The PDK used here is ASAP7 with modified .lib files: the timing, capacitance and power values were changed, while the .lef, .gds and wire RC files are unchanged. All results below are for the modified .lib, and differ from what the original PDK gives.

## config.mk

```make
export PLATFORM = asap7
export DESIGN_NAME = sata_rx_prim_decode
export DESIGN_NICKNAME = d
export VERILOG_FILES = /design/src/rtl/sata_rx_prim_decode.sv
export SDC_FILE = /design/constraint.sdc
export NUM_CORES = 1
export LEC_CHECK = 0
export BUFFER_PORTS_ARGS = -buffer_cell BUFx2_ASAP7_75t_R
export CORE_UTILIZATION = 25
export CORNER = TC
export DETAILED_ROUTE_END_ITERATION = 7
export PLACE_DENSITY = 0.43
export RECOVER_POWER = 25
export SKIP_LAST_GASP = 1
export SYNTH_ARGS = -nofsm -noshare
export SYNTH_HDL_FRONTEND = slang
export SYNTH_SLANG_ARGS = --single-unit
export TC_NLDM_LIB_FILES = /design/modified/asap7sc7p5t_AO_RVT_TT_nldm_211120.lib /design/modified/asap7sc7p5t_INVBUF_RVT_TT_nldm_220122.lib /design/modified/asap7sc7p5t_OA_RVT_TT_nldm_211120.lib /design/modified/asap7sc7p5t_SIMPLE_RVT_TT_nldm_211120.lib /design/modified/asap7sc7p5t_SEQ_RVT_TT_nldm_220123.lib
```

## constraint.sdc

```tcl
# times in ps, capacitances in fF
create_clock -name clk -period 390 [get_ports clk]
set_input_delay 58.5 -clock clk [delete_from_list [all_inputs] [get_ports clk]]
set_output_delay 58.5 -clock clk [all_outputs]
set_load 2 [all_outputs]
```

## src/rtl/sata_rx_prim_decode.sv

```systemverilog
// SATA link receive stage: decodes primitives, strips ALIGN, expands CONT repeats
// and extracts FIS payload dwords between SOF and EOF. All outputs registered.
module sata_rx_prim_decode #(
    parameter int MAX_DWORDS = 2064,
    parameter int LEN_W      = 12
) (
    input  logic             clk,
    input  logic             host_rst_n,
    input  logic             link_up,
    input  logic [31:0]      dev_rx_data,
    input  logic             rx_k,
    output logic [4:0]       prim_cur,
    output logic             prim_new,
    output logic [31:0]      data_out,
    output logic             data_vld,
    output logic             sof_pulse,
    output logic             eof_pulse,
    output logic [LEN_W-1:0] frame_len,
    output logic             frame_abort,
    output logic             frame_err,
    output logic             prim_err
);

    typedef enum logic [1:0] {S_IDLE, S_FRAME, S_HOLD, S_DROP} state_t;

    localparam logic [4:0] P_NONE = 5'd0;
    localparam logic [4:0] P_SYNC = 5'd1;
    localparam logic [4:0] P_SOF  = 5'd4;
    localparam logic [4:0] P_EOF  = 5'd5;
    localparam logic [4:0] P_HOLD = 5'd6;

    localparam logic [31:0] W_CONT  = 32'h9999AA7C;
    localparam logic [31:0] W_ALIGN = 32'h7B4A4ABC;

    localparam logic [LEN_W-1:0] MAX_LEN = LEN_W'(MAX_DWORDS);

    function automatic logic [4:0] decode(input logic [31:0] d);
        case (d)
            32'hB5B5957C: decode = 5'd1;
            32'h5757B57C: decode = 5'd2;
            32'h4A4A957C: decode = 5'd3;
            32'h3737B57C: decode = 5'd4;
            32'hD5D5B57C: decode = 5'd5;
            32'hD5D5AA7C: decode = 5'd6;
            32'h9595AA7C: decode = 5'd7;
            32'h5858B57C: decode = 5'd8;
            32'h5555B57C: decode = 5'd9;
            32'h3535B57C: decode = 5'd10;
            32'h5656B57C: decode = 5'd11;
            32'h3636B57C: decode = 5'd12;
            32'h1717B57C: decode = 5'd13;
            32'h7575957C: decode = 5'd14;
            32'h9595957C: decode = 5'd15;
            32'hF5F5957C: decode = 5'd16;
            default:      decode = P_NONE;
        endcase
    endfunction

    state_t           state;
    logic             cont_active;
    logic [LEN_W-1:0] len;

    logic [4:0] code;
    logic       is_cont;
    logic       is_align;
    logic       is_prim;
    logic       is_unknown;
    logic       is_data;

    always_comb begin
        code       = decode(dev_rx_data);
        is_cont    = rx_k && (dev_rx_data == W_CONT);
        is_align   = rx_k && (dev_rx_data == W_ALIGN);
        is_prim    = rx_k && (code != P_NONE);
        is_unknown = rx_k && !is_cont && !is_align && (code == P_NONE);
        // Under CONT, non-K dwords are scrambled repeats and carry no payload.
        is_data    = !rx_k && !cont_active;
    end

    always_ff @(posedge clk or negedge host_rst_n) begin
        if (!host_rst_n) begin
            state       <= S_IDLE;
            cont_active <= 1'b0;
            len         <= '0;
            prim_cur    <= '0;
            prim_new    <= 1'b0;
            data_out    <= '0;
            data_vld    <= 1'b0;
            sof_pulse   <= 1'b0;
            eof_pulse   <= 1'b0;
            frame_len   <= '0;
            frame_abort <= 1'b0;
            frame_err   <= 1'b0;
            prim_err    <= 1'b0;
        end else if (!link_up) begin
            state       <= S_IDLE;
            cont_active <= 1'b0;
            len         <= '0;
            prim_cur    <= '0;
            prim_new    <= 1'b0;
            data_out    <= '0;
            data_vld    <= 1'b0;
            sof_pulse   <= 1'b0;
            eof_pulse   <= 1'b0;
            frame_len   <= '0;
            frame_abort <= 1'b0;
            frame_err   <= 1'b0;
            prim_err    <= 1'b0;
        end else begin
            prim_new    <= 1'b0;
            data_vld    <= 1'b0;
            sof_pulse   <= 1'b0;
            eof_pulse   <= 1'b0;
            frame_abort <= 1'b0;
            prim_err    <= is_unknown;

            if (is_cont) begin
                cont_active <= 1'b1;
            end else if (is_prim) begin
                cont_active <= 1'b0;
                prim_cur    <= code;
                prim_new    <= (code != prim_cur);
            end

            unique case (state)
                S_IDLE: begin
                    if (is_prim && code == P_SOF) begin
                        state     <= S_FRAME;
                        sof_pulse <= 1'b1;
                        len       <= '0;
                        frame_err <= 1'b0;
                    end else if (is_data) begin
                        prim_err <= 1'b1;
                    end
                end
                S_FRAME, S_HOLD: begin
                    if (is_data) begin
                        if (len == MAX_LEN) begin
                            frame_err <= 1'b1;
                            state     <= S_DROP;
                        end else begin
                            data_vld <= 1'b1;
                            data_out <= dev_rx_data;
                            len      <= len + LEN_W'(1);
                            state    <= S_FRAME;
                        end
                    end else if (is_prim) begin
                        case (code)
                            P_EOF: begin
                                state     <= S_IDLE;
                                eof_pulse <= 1'b1;
                                frame_len <= len;
                            end
                            P_SYNC: begin
                                state       <= S_IDLE;
                                frame_abort <= 1'b1;
                            end
                            P_HOLD: state <= S_HOLD;
                            P_SOF: begin
                                // A SOF while held only releases the hold; in FRAME it restarts.
                                state <= S_FRAME;
                                if (state == S_FRAME) begin
                                    sof_pulse <= 1'b1;
                                    len       <= '0;
                                    frame_err <= 1'b0;
                                end
                            end
                            default: state <= S_FRAME;
                        endcase
                    end
                end
                S_DROP: begin
                    if (is_prim && code == P_EOF) begin
                        state     <= S_IDLE;
                        eof_pulse <= 1'b1;
                        frame_len <= MAX_LEN;
                    end else if (is_prim && code == P_SYNC) begin
                        state       <= S_IDLE;
                        frame_abort <= 1'b1;
                    end
                end
                default: state <= S_IDLE;
            endcase
        end
    end

endmodule

```

## asap7_excerpts/config.mk

```make
# Some lines of asap7/config.mk
# The design's config.mk overrides what is set with ?=.
export DONT_USE_CELLS          = *x1p*_ASAP7* *xp*_ASAP7*
export DONT_USE_CELLS          += SDF* ICG*
export IO_PLACER_H             ?= M4
export IO_PLACER_V             ?= M5
export PLACE_DENSITY ?= 0.60
export MIN_ROUTING_LAYER       ?= M2
export MIN_CLK_ROUTING_LAYER   ?= M4
export MAX_ROUTING_LAYER       ?= M7
```

## asap7_excerpts/tech.lef

```lef
# Some lines of asap7/lef/asap7_tech_1x_201209.lef
LAYER M1
  TYPE ROUTING ;
  DIRECTION VERTICAL ;
  PITCH 0.036 ;
  WIDTH 0.018 ;
END M1
LAYER M2
  TYPE ROUTING ;
  DIRECTION HORIZONTAL ;
  WIDTH 0.018 ;
  PITCH 0.045 0.036 ;
END M2
LAYER M3
  TYPE ROUTING ;
  DIRECTION VERTICAL ;
  PITCH 0.036 ;
  WIDTH 0.018 ;
END M3
LAYER M4
  TYPE ROUTING ;
  DIRECTION HORIZONTAL ;
  PITCH 0.048 ;
  WIDTH 0.024 ;
END M4
LAYER M5
  TYPE ROUTING ;
  DIRECTION VERTICAL ;
  PITCH 0.048 ;
  WIDTH 0.024 ;
END M5
LAYER M6
  TYPE ROUTING ;
  DIRECTION HORIZONTAL ;
  PITCH 0.064 ;
  WIDTH 0.032 ;
END M6
LAYER M7
  TYPE ROUTING ;
  DIRECTION VERTICAL ;
  PITCH 0.064 ;
  WIDTH 0.032 ;
  TYPE ROUTING ;
  DIRECTION VERTICAL ;
END M7
# Some lines of asap7/lef/asap7sc7p5t_28_R_1x_220121a.lef
SITE asap7sc7p5t
  CLASS CORE ;
  SIZE 0.054 BY 0.270 ;
END asap7sc7p5t
```

## asap7_excerpts/setRC.tcl

```tcl
# Some lines of asap7/setRC.tcl
# kohm/um and fF/um, for estimates until the routed wires are extracted.
set_layer_rc -layer M2 -resistance 4.62311E-02 -capacitance 1.84542E-01
set_layer_rc -layer M3 -resistance 3.63251E-02 -capacitance 1.53955E-01
set_layer_rc -layer M4 -resistance 2.03083E-02 -capacitance 1.89434E-01
set_layer_rc -layer M5 -resistance 1.93005E-02 -capacitance 1.71593E-01
set_layer_rc -layer M6 -resistance 1.18619E-02 -capacitance 1.76146E-01
set_layer_rc -layer M7 -resistance 1.25311E-02 -capacitance 1.47030E-01
set_wire_rc -signal -resistance 3.23151E-02 -capacitance 1.73323E-01
set_wire_rc -clock -resistance 5.13971E-02 -capacitance 1.44549E-01
```

## asap7_excerpts/modified/cells.lib

```liberty
/* modified .lib (not the original values) */
/* Excerpt of the modified library that the flow read. Cells: for some kinds of gate, the type with
   the most total area after synthesis (run 1). Some cells of the worst setup path after layout (run
   1) are included. Some of that path's arcs have their delay table, with only the index points near
   the path's slews and loads. Further tables are examples, with their first few index points only.
   Units and nominal conditions, the same in each file, are given once. Other cells, attributes and
   tables are omitted. */
/* /design/modified/asap7sc7p5t_AO_RVT_TT_nldm_211120.lib (modified) */
library (asap7sc7p5t_AO_RVT_TT_nldm_211120) {
  delay_model : table_lookup;
  capacitive_load_unit (1,ff);
  leakage_power_unit : "1pW";
  time_unit : "1ps";
  voltage_unit : "1V";
  input_threshold_pct_fall : 50;
  input_threshold_pct_rise : 50;
  nom_voltage : 0.7;
  output_threshold_pct_fall : 50;
  output_threshold_pct_rise : 50;
  slew_lower_threshold_pct_fall : 10;
  slew_lower_threshold_pct_rise : 10;
  slew_upper_threshold_pct_fall : 90;
  slew_upper_threshold_pct_rise : 90;
  lu_table_template (delay_template_7x7_x1) {
    variable_1 : input_net_transition;
    variable_2 : total_output_net_capacitance;
  }
  power_lut_template (power_template_7x7_x1) {
    variable_1 : input_transition_time;
    variable_2 : total_output_net_capacitance;
  }
  cell (AO21x1_ASAP7_75t_R) {
    area : 0.08748;
    pin (Y) {
      direction : output;
      function : "(A1 * A2) + (B)";
      timing () {
        related_pin : "A2";
        timing_sense : positive_unate;
        timing_type : combinational;
        cell_fall (delay_template_7x7_x1) {
          index_1 ("20, 40");
          index_2 ("0.72, 1.44");
          values ( \
            "23.3386, 26.3504", \
            "28.2761, 31.4172" \
          );
        }
      }
    }
    pin (A1) {
      direction : input;
      capacitance : 0.533784;
    }
    pin (A2) {
      direction : input;
      capacitance : 0.547219;
    }
    pin (B) {
      direction : input;
      capacitance : 0.547908;
    }
  }
  cell (AO32x1_ASAP7_75t_R) {
    area : 0.11664;
    leakage_power () {
      value : 237.896;
    }
    pin (Y) {
      direction : output;
      function : "(A1 * A2 * A3) + (B1 * B2)";
      internal_power () {
        related_pin : "B2";
        when : "(!A1 * !A2 * !A3 * B1)";
        rise_power (power_template_7x7_x1) {
          index_1 ("5, 10");
          index_2 ("0.72, 1.44, 2.88");
          values ( \
            "0.127389, 0.132009, 0.13677", \
            "0.124259, 0.128826, 0.133707" \
          );
        }
      }
    }
    pin (A1) {
      direction : input;
      capacitance : 0.482303;
    }
    pin (A2) {
      direction : input;
      capacitance : 0.400197;
    }
    pin (A3) {
      direction : input;
      capacitance : 0.446714;
    }
    pin (B1) {
      direction : input;
      capacitance : 0.425329;
    }
    pin (B2) {
      direction : input;
      capacitance : 0.385088;
    }
  }
}
/* /design/modified/asap7sc7p5t_INVBUF_RVT_TT_nldm_220122.lib (modified) */
library (asap7sc7p5t_INVBUF_RVT_TT_nldm_211120) {
  lu_table_template (delay_template_7x7_x1) {
    variable_1 : input_net_transition;
    variable_2 : total_output_net_capacitance;
  }
  power_lut_template (power_template_7x7_x1) {
    variable_1 : input_transition_time;
    variable_2 : total_output_net_capacitance;
  }
  cell (BUFx2_ASAP7_75t_R) {
    area : 0.0729;
    leakage_power () {
      value : 320.601;
    }
    pin (Y) {
      direction : output;
      function : "A";
      timing () {
        related_pin : "A";
        timing_sense : positive_unate;
        timing_type : combinational;
        cell_rise (delay_template_7x7_x1) {
          index_1 ("5, 10, 20");
          index_2 ("1.44, 2.88");
          values ( \
            "17.3105, 20.6996", \
            "19.1276, 22.4455", \
            "22.4298, 25.7702" \
          );
        }
      }
    }
    pin (A) {
      direction : input;
      capacitance : 0.603735;
    }
  }
  cell (INVx1_ASAP7_75t_R) {
    area : 0.04374;
    leakage_power () {
      value : 72.6455;
    }
    pin (Y) {
      direction : output;
      function : "!A";
      timing () {
        related_pin : "A";
        timing_sense : negative_unate;
        timing_type : combinational;
        cell_rise (delay_template_7x7_x1) {
          index_1 ("5, 10");
          index_2 ("0.72, 1.44, 2.88");
          values ( \
            "5.66386, 8.06982, 12.7719", \
            "7.13348, 9.52504, 14.1966" \
          );
        }
      }
      internal_power () {
        related_pin : "A";
        rise_power (power_template_7x7_x1) {
          index_1 ("5, 10, 20");
          index_2 ("0.72, 1.44, 2.88");
          values ( \
            "0.105771, 0.108539, 0.110408", \
            "0.101126, 0.103737, 0.104537", \
            "0.0994975, 0.101148, 0.104429" \
          );
        }
      }
    }
    pin (A) {
      direction : input;
      capacitance : 0.613729;
    }
  }
}
/* /design/modified/asap7sc7p5t_OA_RVT_TT_nldm_211120.lib (modified) */
library (asap7sc7p5t_OA_RVT_TT_nldm_211120) {
  lu_table_template (delay_template_7x7_x1) {
    variable_1 : input_net_transition;
    variable_2 : total_output_net_capacitance;
  }
  cell (OA21x2_ASAP7_75t_R) {
    area : 0.10206;
    leakage_power () {
      value : 382.317;
    }
    pin (Y) {
      direction : output;
      function : "(A1 * B) + (A2 * B)";
      timing () {
        related_pin : "A2";
        timing_sense : positive_unate;
        timing_type : combinational;
        cell_fall (delay_template_7x7_x1) {
          index_1 ("10, 20");
          index_2 ("1.44, 2.88");
          values ( \
            "24.1083, 27.4342", \
            "27.1329, 30.4575" \
          );
        }
      }
    }
    pin (A1) {
      direction : input;
      capacitance : 0.637887;
    }
    pin (A2) {
      direction : input;
      capacitance : 0.672625;
    }
    pin (B) {
      direction : input;
      capacitance : 0.658552;
    }
  }
}
/* /design/modified/asap7sc7p5t_SIMPLE_RVT_TT_nldm_211120.lib (modified) */
library (asap7sc7p5t_SIMPLE_RVT_TT_nldm_211120) {
  lu_table_template (delay_template_7x7_x1) {
    variable_1 : input_net_transition;
    variable_2 : total_output_net_capacitance;
  }
  cell (AND4x1_ASAP7_75t_R) {
    area : 0.10206;
    leakage_power () {
      value : 191.626;
    }
    pin (Y) {
      direction : output;
      function : "(A * B * C * D)";
      timing () {
        related_pin : "A";
        timing_sense : positive_unate;
        timing_type : combinational;
        cell_rise (delay_template_7x7_x1) {
          index_1 ("5, 10");
          index_2 ("0.72, 1.44, 2.88");
          values ( \
            "24.8312, 28.7206, 35.3022", \
            "25.8955, 29.8181, 36.3512" \
          );
        }
      }
    }
    pin (A) {
      direction : input;
      capacitance : 0.564889;
    }
    pin (B) {
      direction : input;
      capacitance : 0.524895;
    }
    pin (C) {
      direction : input;
      capacitance : 0.521839;
    }
    pin (D) {
      direction : input;
      capacitance : 0.53939;
    }
  }
  cell (NAND2x1_ASAP7_75t_R) {
    area : 0.08748;
    leakage_power () {
      value : 152.363;
    }
    pin (Y) {
      direction : output;
      function : "(!A) + (!B)";
      timing () {
        related_pin : "A";
        timing_sense : negative_unate;
        timing_type : combinational;
        cell_rise (delay_template_7x7_x1) {
          index_1 ("5, 10, 20");
          index_2 ("0.72, 1.44, 2.88");
          values ( \
            "8.71676, 11.2067, 16.0632", \
            "10.1577, 12.7294, 17.5696", \
            "13.2306, 15.7538, 20.654" \
          );
        }
      }
    }
    pin (A) {
      direction : input;
      capacitance : 1.00999;
    }
    pin (B) {
      direction : input;
      capacitance : 1.01014;
    }
  }
  cell (NOR2x1_ASAP7_75t_R) {
    area : 0.08748;
    leakage_power () {
      value : 110.785;
    }
    pin (Y) {
      direction : output;
      function : "(!A * !B)";
      timing () {
        related_pin : "A";
        timing_sense : negative_unate;
        timing_type : combinational;
        cell_rise (delay_template_7x7_x1) {
          index_1 ("5, 10, 20");
          index_2 ("0.72, 1.44, 2.88");
          values ( \
            "10.2557, 13.356, 19.4637", \
            "11.9173, 15.042, 21.1814", \
            "14.5553, 18.0323, 24.2046" \
          );
        }
      }
    }
    pin (A) {
      direction : input;
      capacitance : 1.06144;
    }
    pin (B) {
      direction : input;
      capacitance : 1.07821;
    }
  }
  cell (OR2x6_ASAP7_75t_R) {
    area : 0.17496;
    pin (Y) {
      direction : output;
      function : "(A) + (B)";
      timing () {
        related_pin : "B";
        timing_sense : positive_unate;
        timing_type : combinational;
        cell_fall (delay_template_7x7_x1) {
          index_1 ("20, 40");
          index_2 ("2.88, 5.76, 11.52");
          values ( \
            "29.7347, 32.5773, 37.1415", \
            "34.6605, 37.5154, 42.0863" \
          );
        }
      }
    }
    pin (A) {
      direction : input;
      capacitance : 1.05743;
    }
    pin (B) {
      direction : input;
      capacitance : 1.04304;
    }
  }
  cell (OR3x1_ASAP7_75t_R) {
    area : 0.08748;
    leakage_power () {
      value : 162.998;
    }
    pin (Y) {
      direction : output;
      function : "(A) + (B) + (C)";
      timing () {
        related_pin : "C";
        timing_sense : positive_unate;
        timing_type : combinational;
        cell_fall (delay_template_7x7_x1) {
          index_1 ("10, 20, 40, 80");
          index_2 ("1.44, 2.88, 5.76");
          values ( \
            "32.6708, 38.621, 48.8835", \
            "34.7543, 40.6799, 50.9759", \
            "38.4776, 44.4442, 54.7112", \
            "43.9123, 50.0861, 60.5315" \
          );
        }
      }
    }
    pin (A) {
      direction : input;
      capacitance : 0.615169;
    }
    pin (B) {
      direction : input;
      capacitance : 0.575184;
    }
    pin (C) {
      direction : input;
      capacitance : 0.575482;
    }
  }
  cell (TIEHIx1_ASAP7_75t_R) {
    area : 0.04374;
    leakage_power () {
      value : 1.54323;
    }
    pin (H) {
      direction : output;
      function : "1";
    }
  }
  cell (XNOR2x2_ASAP7_75t_R) {
    area : 0.16038;
    leakage_power () {
      value : 458.882;
    }
    pin (Y) {
      direction : output;
      function : "(A * B) + (!A * !B)";
      timing () {
        related_pin : "A";
        timing_sense : positive_unate;
        timing_type : combinational;
        when : "B";
        cell_rise (delay_template_7x7_x1) {
          index_1 ("5, 10, 20");
          index_2 ("1.44, 2.88");
          values ( \
            "14.3002, 16.7136", \
            "15.0542, 17.4673", \
            "16.5223, 18.9274" \
          );
        }
      }
    }
    pin (A) {
      direction : input;
      capacitance : 1.30336;
    }
    pin (B) {
      direction : input;
      capacitance : 1.26007;
    }
  }
}
/* /design/modified/asap7sc7p5t_SEQ_RVT_TT_nldm_220123.lib (modified) */
library (asap7sc7p5t_SEQ_RVT_TT_nldm_220123) {
  lu_table_template (delay_template_7x7) {
    variable_1 : input_net_transition;
    variable_2 : total_output_net_capacitance;
  }
  power_lut_template (passive_power_template_7x1) {
    variable_1 : input_transition_time;
  }
  cell (DFFASRHQNx1_ASAP7_75t_R) {
    area : 0.37908;
    leakage_power () {
      value : 597.309;
    }
    pin (QN) {
      direction : output;
      function : "IQN";
      timing () {
        related_pin : "CLK";
        timing_sense : non_unate;
        timing_type : rising_edge;
        cell_fall (delay_template_7x7) {
          index_1 ("20, 40");
          index_2 ("1.44, 2.88");
          values ( \
            "49.9414, 57.1219", \
            "54.4167, 61.5994" \
          );
        }
      }
    }
    pin (CLK) {
      direction : input;
      capacitance : 0.481415;
      internal_power () {
        when : "(!D * !RESETN * !SETN * !QN)";
        rise_power (passive_power_template_7x1) {
          index_1 ("5, 10, 20");
          values ( \
            "0.232302, 0.229774, 0.225528" \
          );
        }
      }
    }
    pin (D) {
      direction : input;
      capacitance : 0.584146;
    }
    pin (RESETN) {
      direction : input;
      capacitance : 0.769382;
    }
    pin (SETN) {
      direction : input;
      capacitance : 1.12263;
    }
    ff (IQN,IQNN) {
      clear : "!SETN";
      clocked_on : "CLK";
      next_state : "!D";
      preset : "!RESETN";
    }
  }
}
```

(results with the modified .lib)
# Word level (Yosys, flattened, before mapping)
# Cells that the tools add are included.
# word_totals
output_inout_bits	56
inputBits	36
register_bits	71
# classes
addsub	1
reduce_logical	25
mux	73
n_eq_ne	46
# ops
cell	count
32-bit by 31-bit equality test with 1-bit output, second input constant	7
32-bit equality test, second input constant	7
12-bit two-way mux	12
32-bit two-way mux	4
32-bit by 30-bit equality test with 1-bit output, second input constant	3
5-bit one-hot mux with 16 select lines	1
12-bit one-hot mux with 2 select lines	2
1-bit two-way mux	38
32-bit by 29-bit equality test with 1-bit output, second input constant	1
4-bit inequality test, second input constant	6
5-bit by 3-bit equality test with 1-bit output, second input constant	3
5-bit two-way mux	3
3-bit inequality test, second input constant	5
2-bit two-way mux	7
12-bit by 1-bit adder with 12-bit output, second input constant	1
12-bit equality test, second input constant	1
6-bit AND reduction	2
1-bit logical AND	10
3-bit by 1-bit inequality test with 1-bit output, second input constant	3
1-bit one-hot mux with 2 select lines	4
2-bit by 1-bit inequality test with 1-bit output, second input constant	3
2-bit one-hot mux with 3 select lines	1
3-bit AND reduction	2
5-bit by 1-bit equality test with 1-bit output, second input constant	1
other kinds (12)	18

# Longest topological paths before layout
# Gate-level depths: netlist (run 1).
# logic_depth
ltp_word	10
depth_mapped	11

# Worst setup path after synthesis (run 1)
# Ideal clock, no wire load.
# synth_path
kind	input to register
start	input port dev_rx_data[1]
end	register len[4]
n_path_buf	3
arrival_ps	334.0
t_required_ps	383.7
slack_ps	49.8
setup_ps	6.3
path_stages	11
path_cell_list	NOR2x1 > AND5x2 > AND3x1 > BUFx2 > AO31x2 > AOI21x1 > AO21x1 > BUFx3 > AO21x1 > AO32x1 > BUFx2
# synth_between
elab_chain_cells	7
elab_cells_between_ends	25
cone_classes	eq/ne (20); mux (1); reduce/logical (4)
# synth_rtl
item	line	text
start: declaration	10	input logic [31:0] dev_rx_data,
32-bit equality test (tied with other cells)	38	case (d)
5-bit one-hot mux with 16 select lines *	38	
5-bit nonzero test	74	is_prim = rx_k && (code != P_NONE);
1-bit logical AND	74	
1-bit logical AND	127	if (is_prim && code == P_SOF) begin
3-bit inequality test (no line)	--	
6-bit AND reduction (no line) *	--	
end signal: assignment	144	len <= len + LEN_W'(1);
end: declaration	61	logic [LEN_W-1:0] len;
# Every way passes the cells marked *; elsewhere a longest branch is shown, timed or not.
# A chain may end at the register's enable or synchronous reset.

# Final worst setup path (run 1)
# layout_path
start	register len[1]
end	register len[11]
# layout_between
elab_chain_cells	5
elab_cells_between_ends	8
cone_classes	add/sub (1); eq/ne (2); mux (4); reduce/logical (1)
# layout_rtl
item	line	text
12-bit by 1-bit adder with 12-bit output	144	
12-bit two-way mux	138	if (len == MAX_LEN) begin
12-bit two-way mux	137	if (is_data) begin
12-bit one-hot mux with 2 select lines	125	unique case (state)
12-bit two-way mux	95	end else if (!link_up) begin
# Several ways; a longest one is shown, not always the timed one. The select of a mux whose other input is x is not followed.

# Cells and area after synthesis (run 1), for the excerpt's cell types
# synth_cells_by_type
cell	count	total_area_um2
DFFASRHQNx1	71	26.915
AO32x1	46	5.365
INVx1	90	3.937
BUFx2	51	3.718
AND4x1	28	2.858
AO21x1	24	2.100
OA21x2	20	2.041
NOR2x1	13	1.137
OR3x1	10	0.875
NAND2x1	9	0.787
XNOR2x2	4	0.642
OR2x6	2	0.350
TIEHIx1	1	0.044
other types (21)	107	12.437
all cells	476	63.204

# Worst setup path after layout (run 1), arc by arc
# Loads are pin plus wire capacitance. Wire resistance can move a delay away from a plain table lookup.
# layout_launch
kind	register to register
launch_clk_at_ps	66.7
# layout_arcs
cell	pins	edges	input_wire_delay_ps	input_transition_ps	fanout	load_cap_fF	cell_delay_ps	out_arrival_ps
DFFASRHQNx1	CLK->QN	rise->fall	0.0	26.9	2	1.92	53.8	120.5
OR2x6	B->Y	fall->fall	0.1	25.2	4	3.62	31.6	152.3
OR3x1	C->Y	fall->fall	0.3	12.4	3	3.09	39.7	192.3
OR2x6	B->Y	fall->fall	0.4	29.0	5	4.14	32.9	225.7
OR3x1	C->Y	fall->fall	0.8	13.7	4	2.99	39.7	266.2
OR3x1	C->Y	fall->fall	0.3	28.4	5	4.00	46.1	312.6
OR3x1	C->Y	fall->fall	0.2	35.3	2	2.09	40.2	353.0
AO21x1	A2->Y	fall->fall	0.2	22.5	1	0.79	24.2	377.4
OA21x2	A2->Y	fall->fall	0.1	12.0	1	1.01	23.7	401.1
# layout_path_end
arrival_ps	401.3
t_required_ps	452.8
slack_ps	51.5

(results with the modified .lib)
==> run summary, run 1 <==
status = completed
commonest non-fill, non-tap cell in the layout = BUFx2
vias in the first global route = 4,687
leakage power = 0.1079 uW
# DRC = 0
Simple-Gate Fraction of Synth Area = 19.77%
worst skew pair latency = 67 ps
flops & latches, synth = 71
Total GRT Usage = 5.871%
crit path max fanout = 5
Power Density = 7882 mW/mm^2
final WL = 1554 um
area grow syn2layout = 17.92%
Slew Limit Fails = 0
xor/xnor share of the synthesized area = 1.269%
final period utilization = 86.79%
share of layout cells above drive strength 1 = 29.70%
Die W = 17.90 um
CP max-delay cell = DFFASRHQNx1
syn avg cell area = 0.1328 um^2
placed instance count = 706
M4 Use GR = 2.082%
DR vias/cell = 6.902
setup TNS = 0 ps
Compound-Gate Fraction of Synth Area = 23.28%
M3 WL = 717 um
core area = 247.8 um^2
row count = 58
largest net degree at the start of global routing = 49
GR peak layer = M2
Fin Hold WS = 12.13 ps
Ant. Diodes = 0
CP startpoint kind = register
CP Cell Sequence = OR2x6 -> OR3x1 -> OR2x6 -> OR3x1 -> OR3x1 -> OR3x1 -> AO21x1 -> OA21x2
global-route wire length before repair = 2416 um
number of detailed-route iterations in the first pass = 4
postcts setup bufs = 0
clk_skew = 5.027 ps
reg-to-reg critical path startpoint = len[1]
Seq/Total Area, Yosys = 42.58%
Psw = 244.9 uW
CTS sink count = 71
clock slew at reported path FFs = 27 ps
nets = 637
crit path buf inv count = 0
Num CTS Buffers = 9
Die Ht = 17.90 um
Top Family by Delay on Critical Path = simple AND/OR/NAND/NOR gates
DR WL M4 = 136 um
critical path arrival = 401 ps
slew margin rel. = 29.76%
Die Footprint = 320.4 um^2
Final Setup Violations = 0
grt ovf = 0
CTS tree = done
Synth Instances = 476
slowest stage delay, CP = 54 ps
GPL Wtd Cong = 0.5733
Post-Layout Cell Count = 722
count of final hold-check violations = 0
largest family of logic cells by synthesized area = compound AO/OA/AOI/OAI gates
Crit Path Category = register to register
CP most frequent cell = OR3x1
Worst path depth = 8
mapped cell area = 63.20 um^2
wl on M2 = 630 um
post-layout min period = 338.5 ps
worst vdd ir = 1765 uV
post-route setup slack = 51.50 ps
Worst Tran Pin Value = 224.8 ps
min-delay worst type = input pin to asynchronous set/reset pin
cts hold-fix bufs = 0
antenna viol nets, final = 0
Synth cell types = 34
pre-CTS setup slack = 23.08 ps
adder-cell share of the synthesized area = 0%
Initial Util = 25.51%
DP HPWL = 1170 um
fillers = 1,207
Sequential Power Share = 33.2%
I/O pin count = 92
PortBufs = 91
cts repair resizes = 0
capturing point of the worst reg2reg path = len[11]
drt wl/cell = 2.152 um
GR Util M3 = 11.05%
Yosys warning count = 1
Iter 0 DRT Violations = 102
f_max = 2.954 GHz
# Max-Cap Violations = 0
clock share of power = 26.4%
H-tree depth = 3
commonest non-fill, non-tap cells in the layout = 93 x BUFx2, 90 x INVx1, 71 x DFFASRHQNx1, 71 x TIEHIx1, 46 x AO32x1
sw frac = 41.68%
RSZ-0062 raised after global routing = no
element type at the critical path end = register
Clock Path Buffers = 2
DR vias = 4,983
Comb power frac = 40.4%
reg2reg path depth = 8
clk root buf = BUFx4
Global Route M2 Usage = 13.52%
Critical Path RT = 453 ps
Int Power = 342.5 uW
FF-to-FF setup slack = 52 ps
cell usage after synthesis:
cell type	number	area, um^2
NOR2x1	13	1.137
DFFASRHQNx1	71	26.91
AND3x1	16	1.400
AO21x1	24	2.100
AO22x1	1	0.1312
OR4x2	2	0.2333
INVx1	90	3.937
NOR2x2	1	0.1458
AOI21x1	4	0.4666
NAND2x1	9	0.7873
AO32x1	46	5.365
AND4x1	28	2.858
OA31x2	2	0.4374
OAI22x1	10	1.458
XOR2x2	1	0.1604
OR3x1	10	0.8748
OR2x2	2	0.1750
BUFx2	51	3.718
OR4x1	3	0.3062
AND4x2	2	0.2333
AO31x2	1	0.2333
OA21x2	20	2.041
OAI21x1	14	1.633
AND5x2	2	0.5832
AO221x1	1	0.1458
TIEHIx1	1	0.04374
AND5x1	15	1.750
OR2x6	2	0.3499
BUFx6f	1	0.1458
BUFx3	5	0.4374
XNOR2x2	4	0.6415
AND2x2	19	1.662
OA211x2	4	0.4666
AO211x2	1	0.2333
kinds of logic (layout without fill, tap and decap cells):
kind of cell    count (synthesis)  count (layout)
other cells                     1              71
compound gates                128             128
buf+inv                       147             207
flops                          71              71
simple gates                  124             124
xor+xnor                        5               5
through the flow:
stage	utilization, %	power, uW	area (um^2)
CTS	30.11	593.5	74.61
detailed placement	29.43	438.7	72.91
global placement	29.43	437.9	72.91
global route	30.08	614.7	74.53
finish	30.08	587.5	74.53
floorplan	-	402.7	66.27
sequential cells by signal, indices dropped and copies added, names as in the netlist:
signal / count
eof_pulse: 1
len: 12
frame_err: 1
frame_len: 12
frame_abort: 1
prim_err: 1
cont_active: 1
prim_cur: 5
sof_pulse: 1
data_vld: 1
state: 2
data_out: 32
prim_new: 1
metal layers:
metal / up-vias / part of all wire (%)
M3: 305 / 46
M4: 71 / 8.8
M6: 0 / 0
M5: 0 / 4.5
M1: 1850 / -
M7: - / 0
M2: 2757 / 41
final cells by class:
type                            instances  area, um^2  area share (%)
Sequential cell                        71       26.91           36.11
Clock buffer                           11       1.196           1.604
Tie cell                               71       3.106           4.167
Timing Repair Buffer                  101       7.494           10.05
Clock inverter                          5      0.4957          0.6651
Multi-Input combinational cell        257       28.01           37.58
Tap cell                              116       3.383           4.538
Inverter                               90       3.937           5.282
power by group through the flow:
| stage | clock network, uW | logic, uW | registers (uW) |
|---|---|---|---|
| 6_report | 155 | 237 | 195 |
| 5_1_grt | 166 | 252 | 197 |
| 4_1_cts | 158 | 240 | 195 |
| 3_5_place_dp | 0 | 240 | 199 |
| 3_3_place_gp | 0 | 239 | 199 |
| 2_1_floorplan | 0 | 217 | 186 |
worst max path at each step:
stage	from	end	slack, ps
5_1_grt	len[1]	len[11]	44
3_5_place_dp	dev_rx_data[1]	prim_cur[3]	23
4_1_cts	len[1]	len[11]	53
6_report	len[1]	len[11]	52
3_3_place_gp	dev_rx_data[1]	prim_cur[3]	27
2_1_floorplan	dev_rx_data[1]	len[4]	50
Note: power is estimated with default switching activity, not from simulation.
==> run 2: changes to the inputs <==
--- a/config.mk
+++ b/config.mk
@@ -9,7 +9,7 @@
 export CORE_UTILIZATION = 25
 export CORNER = TC
 export DETAILED_ROUTE_END_ITERATION = 7
-export PLACE_DENSITY = 0.43
+export PLACE_DENSITY = 0.52
 export RECOVER_POWER = 25
 export SKIP_LAST_GASP = 1
 export SYNTH_ARGS = -nofsm -noshare
(results with the modified .lib)
==> run summary, run 2 (synthesized netlist as in run 1, its figures left out) <==
grt ovf = 0
Post-DP Area = 72.91 um^2
Clock Path Buffers = 2
H-tree depth = 3
clk_skew = 6.183 ps
Total GRT Usage = 5.854%
Ant. Diodes = 0
hold path startpoint = dev_rx_data[5]
postcts setup bufs = 0
critical path arrival = 402 ps
Initial Util = 25.51%
Slew Limit Fails = 0
Die Ht = 17.90 um
Crit Path Category = register to register
status = completed
Final Setup Violations = 0
element type at the critical path end = register
nets = 637
Iter 0 DRT Violations = 167
Die W = 17.90 um
Psw = 250.5 uW
Int Power = 330.8 uW
largest registers = data_out x32, frame_len x12, len x12
crit path max fanout = 5
worst skew pair latency = 69 ps
cts hold-fix bufs = 0
# Max-Cap Violations = 0
CTS sink count = 71
antenna viol nets, final = 0
core area = 247.8 um^2
I/O pin count = 92
drt wl/cell = 2.158 um
Die Footprint = 320.4 um^2
sw frac = 43.09%
M4 Use GR = 2.873%
share of layout cells above drive strength 1 = 29.70%
DR vias/cell = 6.976
crit path launch = len[1]
f_max = 2.961 GHz
clk root buf = BUFx4
reg-to-reg critical path startpoint = len[1]
leakage power = 0.1074 uW
row count = 58
Critical Path RT = 454 ps
PortBufs = 91
CTS tree = done
area grow syn2layout = 17.81%
Worst Tran Pin Value = 185.3 ps
Comb power frac = 41.1%
global-route wire length before repair = 2423 um
post-layout min period = 337.7 ps
Global Route M2 Usage = 12.94%
min-delay worst type = input pin to register
clock share of power = 25.4%
largest net degree at the start of global routing = 45
Power Density = 7809 mW/mm^2
CP startpoint kind = register
GPL Wtd Cong = 0.6106
GR Util M3 = 11.18%
cts repair resizes = 0
# DRC = 0
worst vdd ir = 1909 uV
commonest non-fill, non-tap cells in the layout = 92 x BUFx2, 90 x INVx1, 71 x DFFASRHQNx1, 71 x TIEHIx1, 46 x AO32x1
number of detailed-route iterations in the first pass = 4
DR vias = 5,037
Num CTS Buffers = 9
vias in the first global route = 4,600
commonest non-fill, non-tap cell in the layout = BUFx2
setup TNS = 0 ps
max FFs per register = 32
DP HPWL = 1213 um
count of final hold-check violations = 0
RSZ-0062 raised after global routing = no
clock slew at reported path FFs = 26 ps
final WL = 1558 um
GR peak layer = M2
final period utilization = 86.59%
design area = 74.46 um^2
slew margin rel. = 42.09%
Top reg by flops = data_out
Sequential Power Share = 33.5%
-- run 2: cell types whose count changed in the layout (fill, tap and decap cells not counted), sizes merged --
cell  before  now
BUF      112  110
INV       95   97
-- run 2: power groups by stage --
| stage | combinational [uW] | clock (uW) | sequential [uW] |
|---|---|---|---|
| 5_1_grt | 252 | 159 | 197 |
| 4_1_cts | 241 | 153 | 195 |
| 2_1_floorplan | 217 | 0 | 186 |
| 6_report | 239 | 148 | 195 |
| 3_3_place_gp | 239 | 0 | 199 |
| 3_5_place_dp | 241 | 0 | 199 |
-- run 2: critical path, cell delays in order, from the launching register on --
cell and delay (ps):
DFFASRHQNx1 54, OR2x6 32, OR3x1 39, OR2x6 33, OR3x1 40, OR3x1 47
OR3x1 41, AO21x1 24, OA21x2 24
-- run 2: final timing paths --
path,end,slack [ps],cells past startpoint
max,len[11],52,8
min,data_out[5],15,2
max reg2reg,len[11],52,8
min reg2reg,frame_len[8],46,1
max in group asynchronous,data_out[16],222,2
min in group asynchronous,len[2],24,1
-- run 2: cell type report --
| class | count | area [um^2] |
|---|---|---|
| Clock buffer | 9 | 0.9185 |
| Clock inverter | 7 | 0.6998 |
| Fill cell | 1201 | 173.3 |
| Inverter | 90 | 3.937 |
| Multi-Input combinational cell | 257 | 28.01 |
| Sequential cell | 71 | 26.91 |
| Tap cell | 116 | 3.383 |
| Tie cell | 71 | 3.106 |
| Timing Repair Buffer | 101 | 7.494 |
-- run 2: through the flow --
stage / setup slack, ps / hold WS [ps] / instances / util, % / power, uW
floorplan: 49.76 / 41.78 / 546 / - / 402.7
global placement: 31.62 / 47.16 / 706 / 29.43 / 437.8
detailed placement: 26.51 / 47.69 / 706 / 29.43 / 439.8
CTS: 53.64 / 13.61 / 722 / 30.08 / 588.8
global route: 44.23 / 11.32 / 722 / 30.05 / 607.6
finish: 52.31 / 15.49 / 722 / 30.05 / 581.5
-- run 2: routing by layer --
layer	routed length, um	share of wire (%)
M7	0	0
M6	1	0.064
M5	56	3.6
M4	185	12
M3	733	47
M2	582	37
==> run 3: changes to the inputs <==
--- a/config.mk
+++ b/config.mk
@@ -9,7 +9,7 @@
 export CORE_UTILIZATION = 25
 export CORNER = TC
 export DETAILED_ROUTE_END_ITERATION = 7
-export PLACE_DENSITY = 0.52
+export PLACE_DENSITY = 0.49
 export RECOVER_POWER = 25
 export SKIP_LAST_GASP = 1
 export SYNTH_ARGS = -nofsm -noshare
(results with the modified .lib)
==> run summary, run 3 (synthesized netlist as in run 1, its figures left out) <==
Ant. Diodes = 0
post-route setup slack = 53.32 ps
Die Ht = 17.90 um
slowest stage delay, CP = 53 ps
Clock Path Buffers = 2
CP Cell Sequence = OR2x6 -> OR3x1 -> OR2x6 -> OR3x1 -> OR3x1 -> OR3x1 -> AO21x1 -> OA21x2
commonest non-fill, non-tap cells in the layout = 92 x BUFx2, 90 x INVx1, 71 x DFFASRHQNx1, 71 x TIEHIx1, 46 x AO32x1
largest net degree at the start of global routing = 44
number of detailed-route iterations in the first pass = 4
DR vias/cell = 6.949
area grow syn2layout = 18.20%
# DRC = 0
grt ovf = 0
placed instance count = 707
vias in the first global route = 4,761
crit path max fanout = 5
Initial Util = 25.51%
min-delay worst type = input pin to register
element type at the critical path end = register
Die Footprint = 320.4 um^2
Crit Path Category = register to register
Final Setup Violations = 0
antenna viol nets, final = 0
Slew Limit Fails = 0
Post-Layout Cell Count = 723
clk_skew = 4.630 ps
register area = 26.91 um^2
worst vdd ir = 1896 uV
H-tree depth = 3
PortBufs = 91
crit path buf inv count = 0
Top Family by Delay on Critical Path = simple AND/OR/NAND/NOR gates
count of final hold-check violations = 0
final period utilization = 86.33%
Total GRT Usage = 6.080%
Worst Tran Pin Value = 176.1 ps
f_max = 2.970 GHz
# Max-Cap Violations = 0
GPL Wtd Cong = 0.5750
area of the multi-input gates = 28.01 um^2
design area = 74.71 um^2
clk root buf = BUFx4
fillers = 1,224
post-layout min period = 336.7 ps
global-route wire length before repair = 2502 um
commonest non-fill, non-tap cell in the layout = BUFx2
final WL = 1601 um
worst skew pair latency = 66 ps
Iter 0 DRT Violations = 161
Die W = 17.90 um
setup TNS = 0 ps
final core utilization = 30.15%
postcts setup bufs = 0
share of layout cells above drive strength 1 = 29.82%
CTS tree = done
CP startpoint kind = register
I/O pin count = 92
core area = 247.8 um^2
Critical Path RT = 452 ps
Power Density = 7933 mW/mm^2
slew margin rel. = 44.98%
largest registers = data_out x32, frame_len x12, len x12
Top reg by flops = data_out
drt wl/cell = 2.214 um
max FFs per register = 32
pre-CTS setup slack = 27.22 ps
CTS sink count = 71
DP HPWL = 1233 um
cts hold-fix bufs = 0
Post-DP Area = 73.00 um^2
CP most frequent cell = OR3x1
clock slew at reported path FFs = 25 ps
cts repair resizes = 0
nets = 638
leakage power = 0.1086 uW
RSZ-0062 raised after global routing = no
Num CTS Buffers = 9
DR vias = 5,024
critical path arrival = 399 ps
CP max-delay cell = DFFASRHQNx1
status = completed
row count = 58
## run 3: changes by cell type in the layout (fill, tap and decap cells not counted), sizes merged
cell,before,now
INV,97,94
BUF,110,114
## run 3: layout make-up
type                    count  share of cell area (%)
repair buffers            102                   10.15
flip-flops and latches     71                   36.03
multi-input cells         257                   37.49
inverters                  90                   5.269
tie cells                  71                   4.157
well taps                 116                   4.528
clock inverters             4                  0.4489
clock buffers              12                   1.932
## run 3: final timing paths
path | slack [ps] | from | cells past startpoint | to
max | 53 | len[0] | 8 | len[11]
min | 17 | dev_rx_data[5] | 2 | data_out[5]
max reg2reg | 53 | len[0] | 8 | len[11]
min reg2reg | 46 | frame_len[1] | 1 | frame_len[1]
max in group asynchronous | 211 | host_rst_n | 2 | cont_active
min in group asynchronous | 29 | host_rst_n | 1 | data_out[23]
## run 3: worst reg2reg max path, stage by stage (launching register included)
cell and delay [ps]:
DFFASRHQNx1 53, OR2x6 32, OR3x1 40, OR2x6 33, OR3x1 41, OR3x1 47
OR3x1 40, AO21x1 24, OA21x2 23
## run 3: report_power, final
| part | leakage [uW] | total [uW] | internal (uW) | switching, uW |
|---|---|---|---|---|
| clock network | 0.00475 | 161 | 77.3 | 83.2 |
| registers | 0.0216 | 195 | 167 | 27.9 |
| logic | 0.0822 | 237 | 108 | 129 |
## run 3: through the flow
step	power (uW)	hold WS [ps]
after global routing	619.3	13.00
after global placement	436.4	47.35
after CTS	597.3	14.61
final	592.6	17.04
after detailed placement	437.5	47.36
after floorplan	402.7	41.78
## run 3: layer usage
layer	up-vias	global-route usage, %	routed length [um]
M7	-	0	0
M6	0	0	0
M5	0	1.460	40
M4	54	3.165	180
M3	315	11.81	766
M2	2803	13.42	614
M1	1852	-	-
